===== config.mk =====
export PLATFORM = asap7
export DESIGN_NAME = div_unit
export DESIGN_NICKNAME = d
export VERILOG_FILES = /design/src/rtl/div_unit.sv
export SDC_FILE = /design/constraint.sdc
export NUM_CORES = 1
export LEC_CHECK = 0
export BUFFER_PORTS_ARGS = -buffer_cell BUFx2_ASAP7_75t_R
export CORE_MARGIN = 1.5
export CORE_UTILIZATION = 54
export CORNER = TC
export DETAILED_ROUTE_END_ITERATION = 7
export PLACE_DENSITY = 0.87
export SLEW_MARGIN = 20
export SYNTH_ARGS = -nofsm -noshare
export SYNTH_HDL_FRONTEND = slang
export SYNTH_SLANG_ARGS = --single-unit

===== constraint.sdc =====
# times in ps, capacitances in fF
create_clock -name clk -period 1270 [get_ports clk]
set_input_delay 63.5 -clock clk [delete_from_list [all_inputs] [get_ports clk]]
set_output_delay 63.5 -clock clk [all_outputs]
set_load 2 [all_outputs]

===== src/rtl/div_unit.sv =====
// div_unit: iterative restoring divider (DIV/DIVU), quotient to LO, remainder to HI; signed mode built only with DIV_SIGNED_EN
module div_unit #(
  parameter int WIDTH = 32
) (
  input  logic             clk,
  input  logic             resetn,
  input  logic             start,
  input  logic             is_signed,
  input  logic [WIDTH-1:0] dividend,
  input  logic [WIDTH-1:0] divisor,
  input  logic             cancel,
  output logic             busy,
  output logic             result_valid,
  output logic [WIDTH-1:0] quotient,
  output logic [WIDTH-1:0] remainder,
  output logic             div_by_zero
);
  localparam int CW = $clog2(WIDTH);
  typedef enum logic [2:0] {IDLE, PREP, CALC, FIX, DONE} state_t;
  state_t           state, state_next;
  logic [CW-1:0]    count;
  logic [WIDTH-1:0] dvd, dsr, rem;
  logic [WIDTH-1:0] dvd_mag, dsr_mag, q_fix, r_fix;
  logic [WIDTH:0]   trial;
  // dvd doubles as the shifting dividend and the quotient being built
  assign trial = {rem, dvd[WIDTH-1]} - {1'b0, dsr};
`ifdef DIV_SIGNED_EN
  logic sign_q, sign_r, sign_d;
  // capture operand signs when a request is accepted
  always_ff @(posedge clk) begin
    if (!resetn) begin
      sign_q <= 1'b0;
      sign_r <= 1'b0;
      sign_d <= 1'b0;
    end else if (state == IDLE && start) begin
      sign_q <= is_signed & (dividend[WIDTH-1] ^ divisor[WIDTH-1]);
      sign_r <= is_signed & dividend[WIDTH-1];
      sign_d <= is_signed & divisor[WIDTH-1];
    end
  end
  assign dvd_mag = sign_r ? -dvd : dvd;
  assign dsr_mag = sign_d ? -dsr : dsr;
  assign q_fix   = sign_q ? -dvd : dvd;
  assign r_fix   = sign_r ? -rem : rem;
`else
  logic unused_is_signed;
  assign unused_is_signed = is_signed;
  assign dvd_mag = dvd;
  assign dsr_mag = dsr;
  assign q_fix   = dvd;
  assign r_fix   = rem;
`endif
  // state register
  always_ff @(posedge clk) begin
    if (!resetn) state <= IDLE;
    else         state <= state_next;
  end
  // next state; cancel aborts any active state, even FIX and DONE
  always_comb begin
    state_next = state;
    unique case (state)
      IDLE:    state_next = start ? PREP : IDLE;
      PREP:    state_next = CALC;
      CALC:    state_next = (count == '0) ? FIX : CALC;
      FIX:     state_next = DONE;
      DONE:    state_next = IDLE;
      default: state_next = IDLE;
    endcase
    if (cancel && state != IDLE) state_next = IDLE;
  end
  // status flags registered from the next state so they track the FSM exactly
  always_ff @(posedge clk) begin
    if (!resetn) begin
      busy         <= 1'b0;
      result_valid <= 1'b0;
    end else begin
      busy         <= state_next != IDLE;
      result_valid <= state_next == DONE;
    end
  end
  // operand latch, shift-subtract datapath and result registers
  always_ff @(posedge clk) begin
    if (!resetn) begin
      dvd         <= '0;
      dsr         <= '0;
      rem         <= '0;
      count       <= '0;
      quotient    <= '0;
      remainder   <= '0;
      div_by_zero <= 1'b0;
    end else begin
      if (state == IDLE && start) begin
        dvd <= dividend;
        dsr <= divisor;
      end
      if (state == PREP) begin
        dvd   <= dvd_mag;
        dsr   <= dsr_mag;
        rem   <= '0;
        count <= CW'(WIDTH - 1);
      end
      if (state == CALC) begin
        rem   <= trial[WIDTH] ? {rem[WIDTH-2:0], dvd[WIDTH-1]} : trial[WIDTH-1:0];
        dvd   <= {dvd[WIDTH-2:0], ~trial[WIDTH]};
        count <= count - 1'b1;
      end
      if (state == FIX && !cancel) begin
        quotient    <= q_fix;
        remainder   <= r_fix;
        div_by_zero <= dsr == '0;
      end
    end
  end
endmodule


==> load_flow_metrics.sql, run 1 <==
INSERT INTO impl_metrics (metric_group, metric, value, unit) VALUES
('placement', 'hpwl', '2040', 'um'),
('yosys', 'most_frequent_cell_after_synthesis', 'DFFHQNx1', ''),
('sta', 'setup-tns-final', '0', 'ps'),
('route', 'drc', '0', ''),
('min_path', 'min_path_type', 'in2reg', ''),
('sta', 'final_max_slew_viol_count', '0', ''),
('critical_path', 'rr_endpoint', 'r_fix[24]', ''),
('min_path', 'hold_depth', '2', ''),
('yosys', 'synthesis.yosys.warnings', '1', ''),
('route', 'dr_total_vias', '10300', ''),
('job', 'maxCapViolations', '0', ''),
('cells_and_area', 'area_delta_synth_final', '11.7', '%'),
('critical_path', 'timing.reg2reg.worst_path_depth', '12', ''),
('cts', 'cts_htree_levels', '4', ''),
('cts', 'clock_path_buffers', '2', ''),
('cts', 'cts-root-buf', 'BUFx4', ''),
('critical_path', 'timing.critical_path.fanout_max', '18', ''),
('yosys', 'synthArstFlopShare', '0', '%'),
('route', 'drt-vias-per-instance', '7.64', ''),
('critical_path', 'worst_path_largest_cell_delay', '85', 'ps'),
('cts', 'number_of_buffers_added_by_the_clock_tree_synthesis_step', '17', ''),
('global_route', 'grt_overflow_total', '0', ''),
('yosys', 'synth.yosys.seq_area_share', '35.0', '%'),
('global_route', 'wire_length_of_the_first_global_routing_pass', '4700', 'um'),
('die', 'top_level_ports', '136', ''),
('min_path', 'whs_endpoint', 'dsr[16]', ''),
('critical_path', 'worstSetupEndpointType', 'flip-flop', ''),
('cts', 'cts_setup_buffers', '0', ''),
('pwr', 'power_density', '2700', 'nW/um2'),
('cts', 'clock_latency_late_sink', '88', 'ps'),
('placement', 'placed_area', '150', 'um2'),
('global_route', 'number_of_global_route_vias_before_repair', '9360', ''),
('cells_and_area', 'antenna_cells_inserted', '0', ''),
('die', 'core_area', '257', 'um2'),
('die', 'floorplan.rows', '59', ''),
('global_route', 'global_route.usage.total', '9.60', '%'),
('placement', 'finalWeightedCongestion', '0.609', ''),
('yosys', 'yosys_register_bits', '170', ''),
('route', 'firstDrtPassIters', '4', ''),
('cts', 'ctsHoldBuffers', '0', ''),
('route', 'wirelength', '2960', 'um'),
('critical_path', 'worst-endpoint-required', '1349', 'ps'),
('critical_path', 'timing.critical_path.cells', 'NAND2x1 > FAx1 > INVx1 > MAJx2 > MAJx2 > AO21x1 > AND3x1 > OAI21x1 > NAND3x1 > NAND2x2 > AO21x1 > OA211x2', ''),
('critical_path', 'reg2reg_from', 'dvd[31]', ''),
('yosys', 'synth_cells', '1125', ''),
('cts', 'clock_tree_from_tritoncts', 'built', ''),
('yosys', 'ys_top_cells_by_area', 'DFFHQNx1, OA211x2, NAND2x1, XNOR2x2, INVx1', ''),
('route', 'dr.first_iter.drc_count', '312', ''),
('pwr', 'ir_worst_vdd', '1.08', 'mV'),
('cts', 'cts.reportedPaths.clkPinSlew', '21', 'ps'),
('outcome', 'status', 'finished clean', ''),
('critical_path', 'path_delay_family', 'simple AND/OR/NAND/NOR gates', ''),
('sta', 'finalHoldViolCount', '0', ''),
('cells_and_area', 'layout.cell_area.non_filler', '158', 'um2'),
('sta', 'period_minus_slack', '495', 'ps'),
('route', 'm4_length', '327', 'um'),
('cells_and_area', 'drive_above_1_share', '47.9', '%'),
('yosys', 'mappedNetlistNets', '1195', ''),
('min_path', 'worstHoldStart', 'divisor[16]', ''),
('route', 'drtAntennaViolNets', '0', ''),
('yosys', 'post-synth-top-area-fraction', '35.0', '%'),
('yosys', 'synth_area', '142', 'um2'),
('critical_path', 'cpMaxStageDelayCell', 'NAND3x1', ''),
('sta', 'fin_skew', '6.70', 'ps'),
('route', 'wirelength_m2', '1110', 'um'),
('sta', 'maxClockFrequency', '2.02', 'GHz'),
('placement', 'placed_cells_incl_taps', '1314', ''),
('die', 'dieWidth', '19.2', 'um'),
('route', 'm3_length', '1400', 'um'),
('yosys', 'yosysTopAreaCell', 'DFFHQNx1', ''),
('critical_path', 'critPathLaunchType', 'flip-flop', '');
==> kinds of logic after synthesis <==
kind of cell,Yosys count,share of synthesized area [%]
flip-flops,170,35.0
XOR/XNOR,76,8.75
buffers and inverters,229,8.83
adder cells (fa/ha/maj),19,1.81
AND/OR/NAND/NOR,302,19.3
AO/OA/AOI/OAI,329,26.3
==> area by class of cell <==
cell class                 count  area [um2]  area share (%)
inverter                     162        7.13            4.50
tap                          118        3.44            2.17
sequential                   170        49.6            31.3
clock inverter                15        4.10            2.59
timing repair buffer         140        11.1            6.99
multi-input combinational    726        79.6            50.3
clock buffer                  17        3.37            2.13
==> how the worst max path moves through the flow <==
stage                   from   endpoint  slack, ps  cells after the start
global route        state[1]  r_fix[21]        755                      7
floorplan           r_fix[0]  r_fix[20]        849                     13
global placement     dvd[31]  r_fix[24]        789                     12
CTS                  dvd[31]  r_fix[24]        780                     12
finish               dvd[31]  r_fix[24]        775                     12
detailed placement   dvd[31]  r_fix[24]        789                     12
==> per-layer routing <==
| metal | global-route usage [%] | up-vias | part of all wire [%] |
|---|---|---|---|
| M7 | 0 | - | 0 |
| M6 | 0 | 0 | 0 |
| M5 | 2.75 | 0 | 4.3 |
| M4 | 3.01 | 122 | 11 |
| M3 | 18.8 | 659 | 47 |
| M2 | 22.3 | 5520 | 37 |
| M1 | - | 3996 | - |
==> per-stage QoR <==
stage / worst slack, ps / total power [mW]
after floorplan: 849 / 0.271
after global placement: 789 / 0.281
after detailed placement: 789 / 0.282
after CTS: 780 / 0.428
after global routing: 755 / 0.438
final: 775 / 0.428
==> worst register-to-register path: stages (launching register included) <==
cell and delay, ps:
DFFHQNx1 75, NAND2x1 30, FAx1 29, INVx1 18
MAJx2 26, MAJx2 29, AO21x1 30, AND3x1 32
OAI21x1 18, NAND3x1 85, NAND2x2 46, AO21x1 37
OA211x2 32
==> registers in the layout, summed over array words and instances, names as in the netlist <==
signal	flops
busy	1
count	5
div_by_zero	1
dsr	32
dvd	32
quotient	32
r_fix	32
remainder	32
state	3
==> report_power, final <==
group / total, mW / switching, mW / leakage, nW / internal [mW]
sequential: 0.184 / 0.0111 / 37.8 / 0.173
clock: 0.150 / 0.0828 / 8.39 / 0.0677
combinational: 0.0939 / 0.0437 / 114 / 0.0501
total: 0.428 / 0.138 / 160 / 0.290
==> cell usage in the layout, fill, tap and decap left out, types with 11 or more instances in the layout <==
cell | synthesis | layout
OA211x2 | 146 | 146
OA21x2 | 50 | 50
BUFx10 | 0 | 16
OR2x2 | 55 | 55
MAJx2 | 18 | 18
DFFHQNx1 | 170 | 170
AO32x1 | 34 | 34
INVx1 | 159 | 159
AND4x1 | 11 | 11
XNOR2x1 | 14 | 14
XNOR2x2 | 53 | 53
AO21x1 | 51 | 51
BUFx2 | 57 | 133
AND3x1 | 23 | 23
OR3x1 | 14 | 14
AND2x2 | 70 | 70
NAND2x1 | 105 | 105
No activity file was read; power rests on OpenSTA's default activity.
==> run 2, diff against run 1 <==
- clock period: 1270 -> 463 ps (I/O delays scaled with it)
==> run 2 against run 1 <==
  * Global-route usage rose by 0.32 points
  * Largest cell class unchanged
  * Sequential share of layout area fell by 1.8 points
  * Setup slack got worse by 760 ps
  * Core utilization rose by 3.7 points
  * Highest routed layer is now M6
  * Non-clock buffer count rose by 124
  * Maximum frequency rose by 11%
  * Design area rose by 6.1%
==> load_flow_metrics.sql, run 2 (synthesized netlist as in run 1, its figures left out) <==
INSERT INTO impl_metrics (metric_group, metric, value, unit) VALUES
('critical_path', 'cpMaxStageDelayCell', 'DFFHQNx1', ''),
('route', 'dr_total_vias', '11100', ''),
('min_path', 'worstHoldStart', 'divisor[6]', ''),
('outcome', 'status', 'finished clean', ''),
('critical_path', 'cp_num_cells', '14', ''),
('placement', 'placed_cells_incl_taps', '1332', ''),
('placement', 'finalWeightedCongestion', '0.602', ''),
('critical_path', 'timing.critical_path.cells', 'INVx1 > NAND2x1 > FAx1 > INVx1 > MAJx2 > MAJx2 > AO21x1 > AND3x1 > OAI21x1 > AND3x2 > BUFx6f > OA21x2 > XNOR2x2 > AO32x1', ''),
('cells_and_area', 'mostFrequentLayoutCell', 'BUFx2', ''),
('job', 'maxCapViolations', '0', ''),
('sta', 'final-setup-viol-count', '0', ''),
('pwr', 'leakage', '169', 'nW'),
('placement', 'place_worst_setup_slack', '21.1', 'ps'),
('critical_path', 'path_delay_family', 'compound AO/OA/AOI/OAI gates', ''),
('critical_path', 'worstSetupEndpointType', 'flip-flop', ''),
('route', 'm3_length', '1500', 'um'),
('cells_and_area', 'seq_area', '49.6', 'um2'),
('pwr', 'power.internal', '813', 'uW'),
('critical_path', 'critPathLaunchType', 'flip-flop', ''),
('die', 'top_level_ports', '136', ''),
('global_route', 'grt_max_degree', '112', ''),
('cells_and_area', 'antenna_cells_inserted', '0', ''),
('route', 'drt-vias-per-instance', '7.51', ''),
('sta', 'maxClockFrequency', '2.24', 'GHz'),
('pwr', 'power_density', '7180', 'nW/um2'),
('cells_and_area', 'layout_common_cells', 'BUFx2, DFFHQNx1, INVx1', ''),
('cts', 'clock_path_buffers', '2', ''),
('critical_path', 'reg2reg_setup_slack', '17', 'ps'),
('cts', 'clock_tree_from_tritoncts', 'built', ''),
('critical_path', 'reg2reg_from', 'dsr[0]', ''),
('pwr', 'power_switching_share', '32.6', '%'),
('cells_and_area', 'fillerInstances', '1197', ''),
('critical_path', 'timing.reg2reg.worst_path_depth', '14', ''),
('min_path', 'hold_depth', '4', ''),
('cts', 'cts-root-buf', 'BUFx4', ''),
('global_route', 'grt_overflow_total', '0', ''),
('cts', 'number_of_buffers_added_by_the_clock_tree_synthesis_step', '17', ''),
('cts', 'clock_latency_late_sink', '88', 'ps'),
('sta', 'finalHoldViolCount', '0', ''),
('route', 'wirelength', '3110', 'um'),
('sta', 'worst-slew-pin-transition', '201', 'ps'),
('sta', 'final_max_slew_viol_count', '0', ''),
('route', 'firstDrtPassIters', '4', ''),
('route', 'drc', '0', ''),
('die', 'floorplan.rows', '59', ''),
('die', 'die-height', '19.2', 'um'),
('min_path', 'min_path_type', 'in2reg', ''),
('min_path', 'whs_endpoint', 'dsr[6]', ''),
('global_route', 'global_route.usage.total', '9.92', '%'),
('critical_path', 'worst_path_largest_cell_delay', '59', 'ps'),
('pwr', 'sequential_share_of_power', '41.6', '%'),
('route', 'dr.first_iter.drc_count', '278', ''),
('placement', 'hpwl', '2150', 'um'),
('sta', 'setup_slack', '16.9', 'ps'),
('sta', 'period_minus_slack', '446', 'ps'),
('global_route', 'wire_length_of_the_first_global_routing_pass', '4850', 'um'),
('pwr', 'power.net_switching', '393', 'uW'),
('critical_path', 'rr_endpoint', 'r_fix[8]', ''),
('die', 'core_area', '257', 'um2'),
('critical_path', 'worstPathArrival', '525', 'ps'),
('sta', 'fin_skew', '7.28', 'ps'),
('sta', 'grt_setup_unrepaired', 'false', ''),
('cts', 'clkSinkCount', '170', ''),
('sta', 'relSlewSlack', '37.2', '%'),
('die', 'initial_utilization', '55.1', '%'),
('sta', 'setup-tns-final', '0', 'ps'),
('cells_and_area', 'multi_input_comb_area', '79.6', 'um2'),
('cts', 'cts.reportedPaths.clkPinSlew', '20', 'ps'),
('route', 'drtAntennaViolNets', '0', ''),
('placement', 'placement.io_buffers', '134', ''),
('critical_path', 'setup.worst_path.class', 'reg2reg', ''),
('cells_and_area', 'area_delta_synth_final', '18.5', '%'),
('die', 'die_area', '369', 'um2'),
('cts', 'cts_htree_levels', '4', ''),
('pwr', 'p_clk_share', '35.3', '%'),
('route', 'm4_length', '343', 'um'),
('die', 'dieWidth', '19.2', 'um'),
('critical_path', 'path_buf_inv', '3', ''),
('critical_path', 'timing.critical_path.fanout_max', '9', ''),
('global_route', 'number_of_global_route_vias_before_repair', '9990', ''),
('cells_and_area', 'number_of_cells_in_the_finished_layout_apart_from_fillers', '1472', ''),
('cts', 'cts_setup_buffers', '0', ''),
('cells_and_area', 'design.final.nets', '1411', ''),
('cells_and_area', 'drive_above_1_share', '52.7', '%'),
('pwr', 'power.share.combinational', '23.2', '%'),
('route', 'wirelength_m2', '1140', 'um'),
('critical_path', 'worst-endpoint-required', '542', 'ps'),
('route', 'route.detailed.wl_per_inst', '2.11', 'um'),
('pwr', 'ir_worst_vdd', '2.91', 'mV'),
('cells_and_area', 'utilization', '65.3', '%'),
('sta', 'timing.final.crit_share', '96.3', '%'),
('route', 'top_layer', 'M6', '');
==> run 2: stage by stage <==
step / total power, mW / cell area [um2] / hold slack, ps
2_1_floorplan: 0.743 / 142 / 39.8
3_3_place_gp: 0.773 / 152 / 59.0
3_5_place_dp: 0.776 / 152 / 59.0
4_1_cts: 1.20 / 167 / 0.0615
5_1_grt: 1.23 / 168 / 0.243
6_report: 1.21 / 168 / 3.64
==> run 2: layout make-up <==
type	instances	area share [%]
multi-input cells	726	47.4
flip-flops and latches	170	29.5
repair buffers	264	11.8
inverters	162	4.25
clock inverters	15	2.89
well taps	118	2.05
clock buffers	17	2.01
==> run 2: repair_timing <==
action | 4_1_cts | 5_1_grt
hold endpoints to repair | 67 | 16
resized for setup | 0 | 1
setup endpoints to repair | 0 | 1
hold buffers | 92 | 16
==> run 2: power groups by stage <==
| stage | Sequential, mW | Clock [mW] | Combinational [mW] |
|---|---|---|---|
| after floorplan | 0.512 | 0 | 0.231 |
| after global placement | 0.518 | 0 | 0.255 |
| after detailed placement | 0.518 | 0 | 0.258 |
| after CTS | 0.502 | 0.425 | 0.275 |
| after global routing | 0.503 | 0.440 | 0.291 |
| final | 0.501 | 0.425 | 0.279 |
==> run 2: layer usage <==
metal  up-vias  track usage [%]
M7           -                0
M6           0                0
M5           7             2.75
M4         126             3.10
M3         790             19.9
M2        5891             22.6
M1        4240                -
==> run 2: worst register-to-register path: stages, from the launching register on <==
cell      delay [ps]
DFFHQNx1          59
INVx1             24
NAND2x1           16
FAx1              31
INVx1             17
MAJx2             30
MAJx2             31
AO21x1            30
AND3x1            22
OAI21x1           23
AND3x2            40
BUFx6f            25
OA21x2            25
XNOR2x2           35
AO32x1            32
==> run 2: worst max-delay path by stage <==
stage	start	end
CTS	dsr[0]	r_fix[8]
floorplan	r_fix[0]	r_fix[20]
detailed placement	dsr[0]	r_fix[8]
global placement	dsr[0]	r_fix[8]
finish	dsr[0]	r_fix[8]
global route	dsr[0]	r_fix[8]
==> run 3, diff against run 2 <==
- CORE_MARGIN: 1.5 -> 1
==> run 3 against run 2 <==
  * Flip-flop and latch count is the same
  * Setup slack lost 1.8 ps
  * Total power shrank 1.6%
  * Maximum frequency shrank 0.40%
  * Largest cell class unchanged
==> load_flow_metrics.sql, run 3 (synthesized netlist as in run 1, its figures left out) <==
INSERT INTO impl_metrics (metric_group, metric, value, unit) VALUES
('outcome', 'status', 'finished clean', ''),
('placement', 'finalWeightedCongestion', '0.621', ''),
('die', 'floorplan.rows', '59', ''),
('critical_path', 'reg2reg_from', 'dsr[0]', ''),
('min_path', 'worstHoldStart', 'dividend[24]', ''),
('die', 'die-height', '18.2', 'um'),
('cells_and_area', 'design.final.nets', '1406', ''),
('placement', 'placed_cells_incl_taps', '1327', ''),
('die', 'core_area', '257', 'um2'),
('route', 'drtAntennaViolNets', '0', ''),
('critical_path', 'timing.critical_path.fanout_max', '9', ''),
('cts', 'number_of_buffers_added_by_the_clock_tree_synthesis_step', '17', ''),
('cells_and_area', 'number_of_cells_in_the_finished_layout_apart_from_fillers', '1467', ''),
('pwr', 'power.internal', '808', 'uW'),
('pwr', 'power_switching_share', '31.9', '%'),
('cts', 'cts_htree_levels', '4', ''),
('route', 'dr_total_vias', '11100', ''),
('job', 'maxCapViolations', '0', ''),
('sta', 'period_minus_slack', '448', 'ps'),
('cells_and_area', 'layout_common_cells', 'BUFx2, DFFHQNx1, INVx1', ''),
('sta', 'final-setup-viol-count', '0', ''),
('sta', 'hold_slack', '3.42', 'ps'),
('sta', 'relSlewSlack', '22.5', '%'),
('die', 'dieWidth', '18.2', 'um'),
('pwr', 'power.share.combinational', '23.7', '%'),
('die', 'top_level_ports', '136', ''),
('critical_path', 'timing.critical_path.cells', 'INVx1 > NAND2x1 > FAx1 > INVx1 > MAJx2 > MAJx2 > AO21x1 > AND3x1 > OAI21x1 > AND3x1 > BUFx3 > OA21x2 > XNOR2x2 > AO32x1', ''),
('min_path', 'min_path_type', 'in2reg', ''),
('critical_path', 'timing.reg2reg.worst_path_depth', '14', ''),
('critical_path', 'critPathLaunchType', 'flip-flop', ''),
('placement', 'hpwl', '2070', 'um'),
('cts', 'clkSinkCount', '170', ''),
('route', 'drc', '0', ''),
('route', 'route.detailed.wl_per_inst', '2.12', 'um'),
('cells_and_area', 'multi_input_comb_area', '79.6', 'um2'),
('pwr', 'power_density', '7110', 'nW/um2'),
('pwr', 'p_clk_share', '34.0', '%'),
('global_route', 'global_route.usage.total', '11.1', '%'),
('critical_path', 'worst-endpoint-required', '542', 'ps'),
('placement', 'placement.io_buffers', '134', ''),
('min_path', 'whs_endpoint', 'dvd[24]', ''),
('pwr', 'leakage', '168', 'nW'),
('sta', 'maxClockFrequency', '2.23', 'GHz'),
('global_route', 'grt_overflow_total', '0', ''),
('cells_and_area', 'fillerInstances', '1186', ''),
('cells_and_area', 'antenna_cells_inserted', '0', ''),
('sta', 'final_max_slew_viol_count', '0', ''),
('route', 'dr.first_iter.drc_count', '319', ''),
('cts', 'clock_latency_late_sink', '89', 'ps'),
('cts', 'cts.reportedPaths.clkPinSlew', '20', 'ps'),
('sta', 'worst-slew-pin-transition', '248', 'ps'),
('critical_path', 'cpMaxStageDelayCell', 'DFFHQNx1', ''),
('critical_path', 'path_buf_inv', '3', ''),
('critical_path', 'path_delay_family', 'compound AO/OA/AOI/OAI gates', ''),
('global_route', 'number_of_global_route_vias_before_repair', '10100', ''),
('critical_path', 'worstPathArrival', '527', 'ps'),
('cells_and_area', 'mostFrequentLayoutCell', 'BUFx2', ''),
('global_route', 'grt_max_degree', '112', ''),
('sta', 'timing.final.crit_share', '96.7', '%'),
('critical_path', 'rr_endpoint', 'r_fix[8]', ''),
('global_route', 'wire_length_of_the_first_global_routing_pass', '4820', 'um'),
('sta', 'fin_skew', '7.48', 'ps'),
('cells_and_area', 'drive_above_1_share', '52.6', '%'),
('cells_and_area', 'area_delta_synth_final', '17.8', '%'),
('pwr', 'total_power', '1.19', 'mW'),
('min_path', 'hold_depth', '4', ''),
('sta', 'finalHoldViolCount', '0', ''),
('route', 'wirelength', '3100', 'um'),
('cells_and_area', 'seq_area', '49.6', 'um2'),
('route', 'drt-vias-per-instance', '7.57', ''),
('cts', 'clock_tree_from_tritoncts', 'built', ''),
('cts', 'cts-root-buf', 'BUFx4', ''),
('die', 'die_area', '331', 'um2'),
('sta', 'grt_setup_unrepaired', 'false', ''),
('pwr', 'ir_worst_vdd', '3.04', 'mV'),
('pwr', 'sequential_share_of_power', '42.3', '%'),
('critical_path', 'worstSetupEndpointType', 'flip-flop', ''),
('route', 'firstDrtPassIters', '4', ''),
('cts', 'clock_path_buffers', '2', ''),
('pwr', 'power.net_switching', '379', 'uW'),
('critical_path', 'cp_num_cells', '14', ''),
('critical_path', 'setup.worst_path.class', 'reg2reg', ''),
('sta', 'setup-tns-final', '0', 'ps'),
('critical_path', 'reg2reg_setup_slack', '15', 'ps'),
('die', 'initial_utilization', '55.1', '%'),
('critical_path', 'worst_path_largest_cell_delay', '58', 'ps');
-- run 3: worst max path at each step --
stage / startpoint / end / slack, ps
finish: dsr[0] / r_fix[8] / 15
global route: dsr[0] / r_fix[19] / 2
CTS: r_fix[0] / r_fix[4] / 14
detailed placement: r_fix[0] / r_fix[26] / 18
global placement: r_fix[0] / r_fix[26] / 23
floorplan: r_fix[0] / r_fix[20] / 42
-- run 3: layer usage --
metal	vias to the layer above	track usage, %	wire length [um]
M7	-	0	0
M5	4	2.88	111
M3	800	23.1	1540
M2	5944	25.3	1110
M1	4233	-	-
M6	0	0	2
M4	127	2.81	342
-- run 3: metrics by stage --
| step | setup slack, ps | cell area [um2] | utilization (%) |
|---|---|---|---|
| after CTS | 13.6 | 166 | 64.4 |
| final | 15.1 | 167 | 64.9 |
| after global placement | 23.1 | 151 | 58.8 |
| after detailed placement | 18.3 | 151 | 58.8 |
| after floorplan | 41.9 | 142 | - |
| after global routing | 1.94 | 167 | 64.9 |
-- run 3: final cells by class --
class	count	share of cell area [%]
multi-input cells	726	47.7
flip-flops and latches	170	29.7
repair buffers	259	11.7
inverters	162	4.28
clock inverters	15	2.55
well taps	118	2.06
clock buffers	17	2.02
-- run 3: repair_timing --
item	CTS	global route
endpoints found under the setup margin	0	4
hold endpoints to repair	67	12
resized for setup	0	1
setup buffers	0	3
hold buffers	93	12
-- run 3: power by group through the flow --
stage               logic (mW)  registers (mW)  clock network [mW]
finish                   0.281           0.502               0.404
global route             0.291           0.504               0.418
CTS                      0.274           0.502               0.406
detailed placement       0.258           0.518                   0
global placement         0.255           0.518                   0
floorplan                0.231           0.512                   0
-- run 3: worst register-to-register path: cells and delay by family (launching register included) --
kind	cells	stage delay (ps)
simple gates	3	70
compound gates	4	114
fa+ha+maj	3	92
xor+xnor	1	34
flops	1	58
buf+inv	3	70
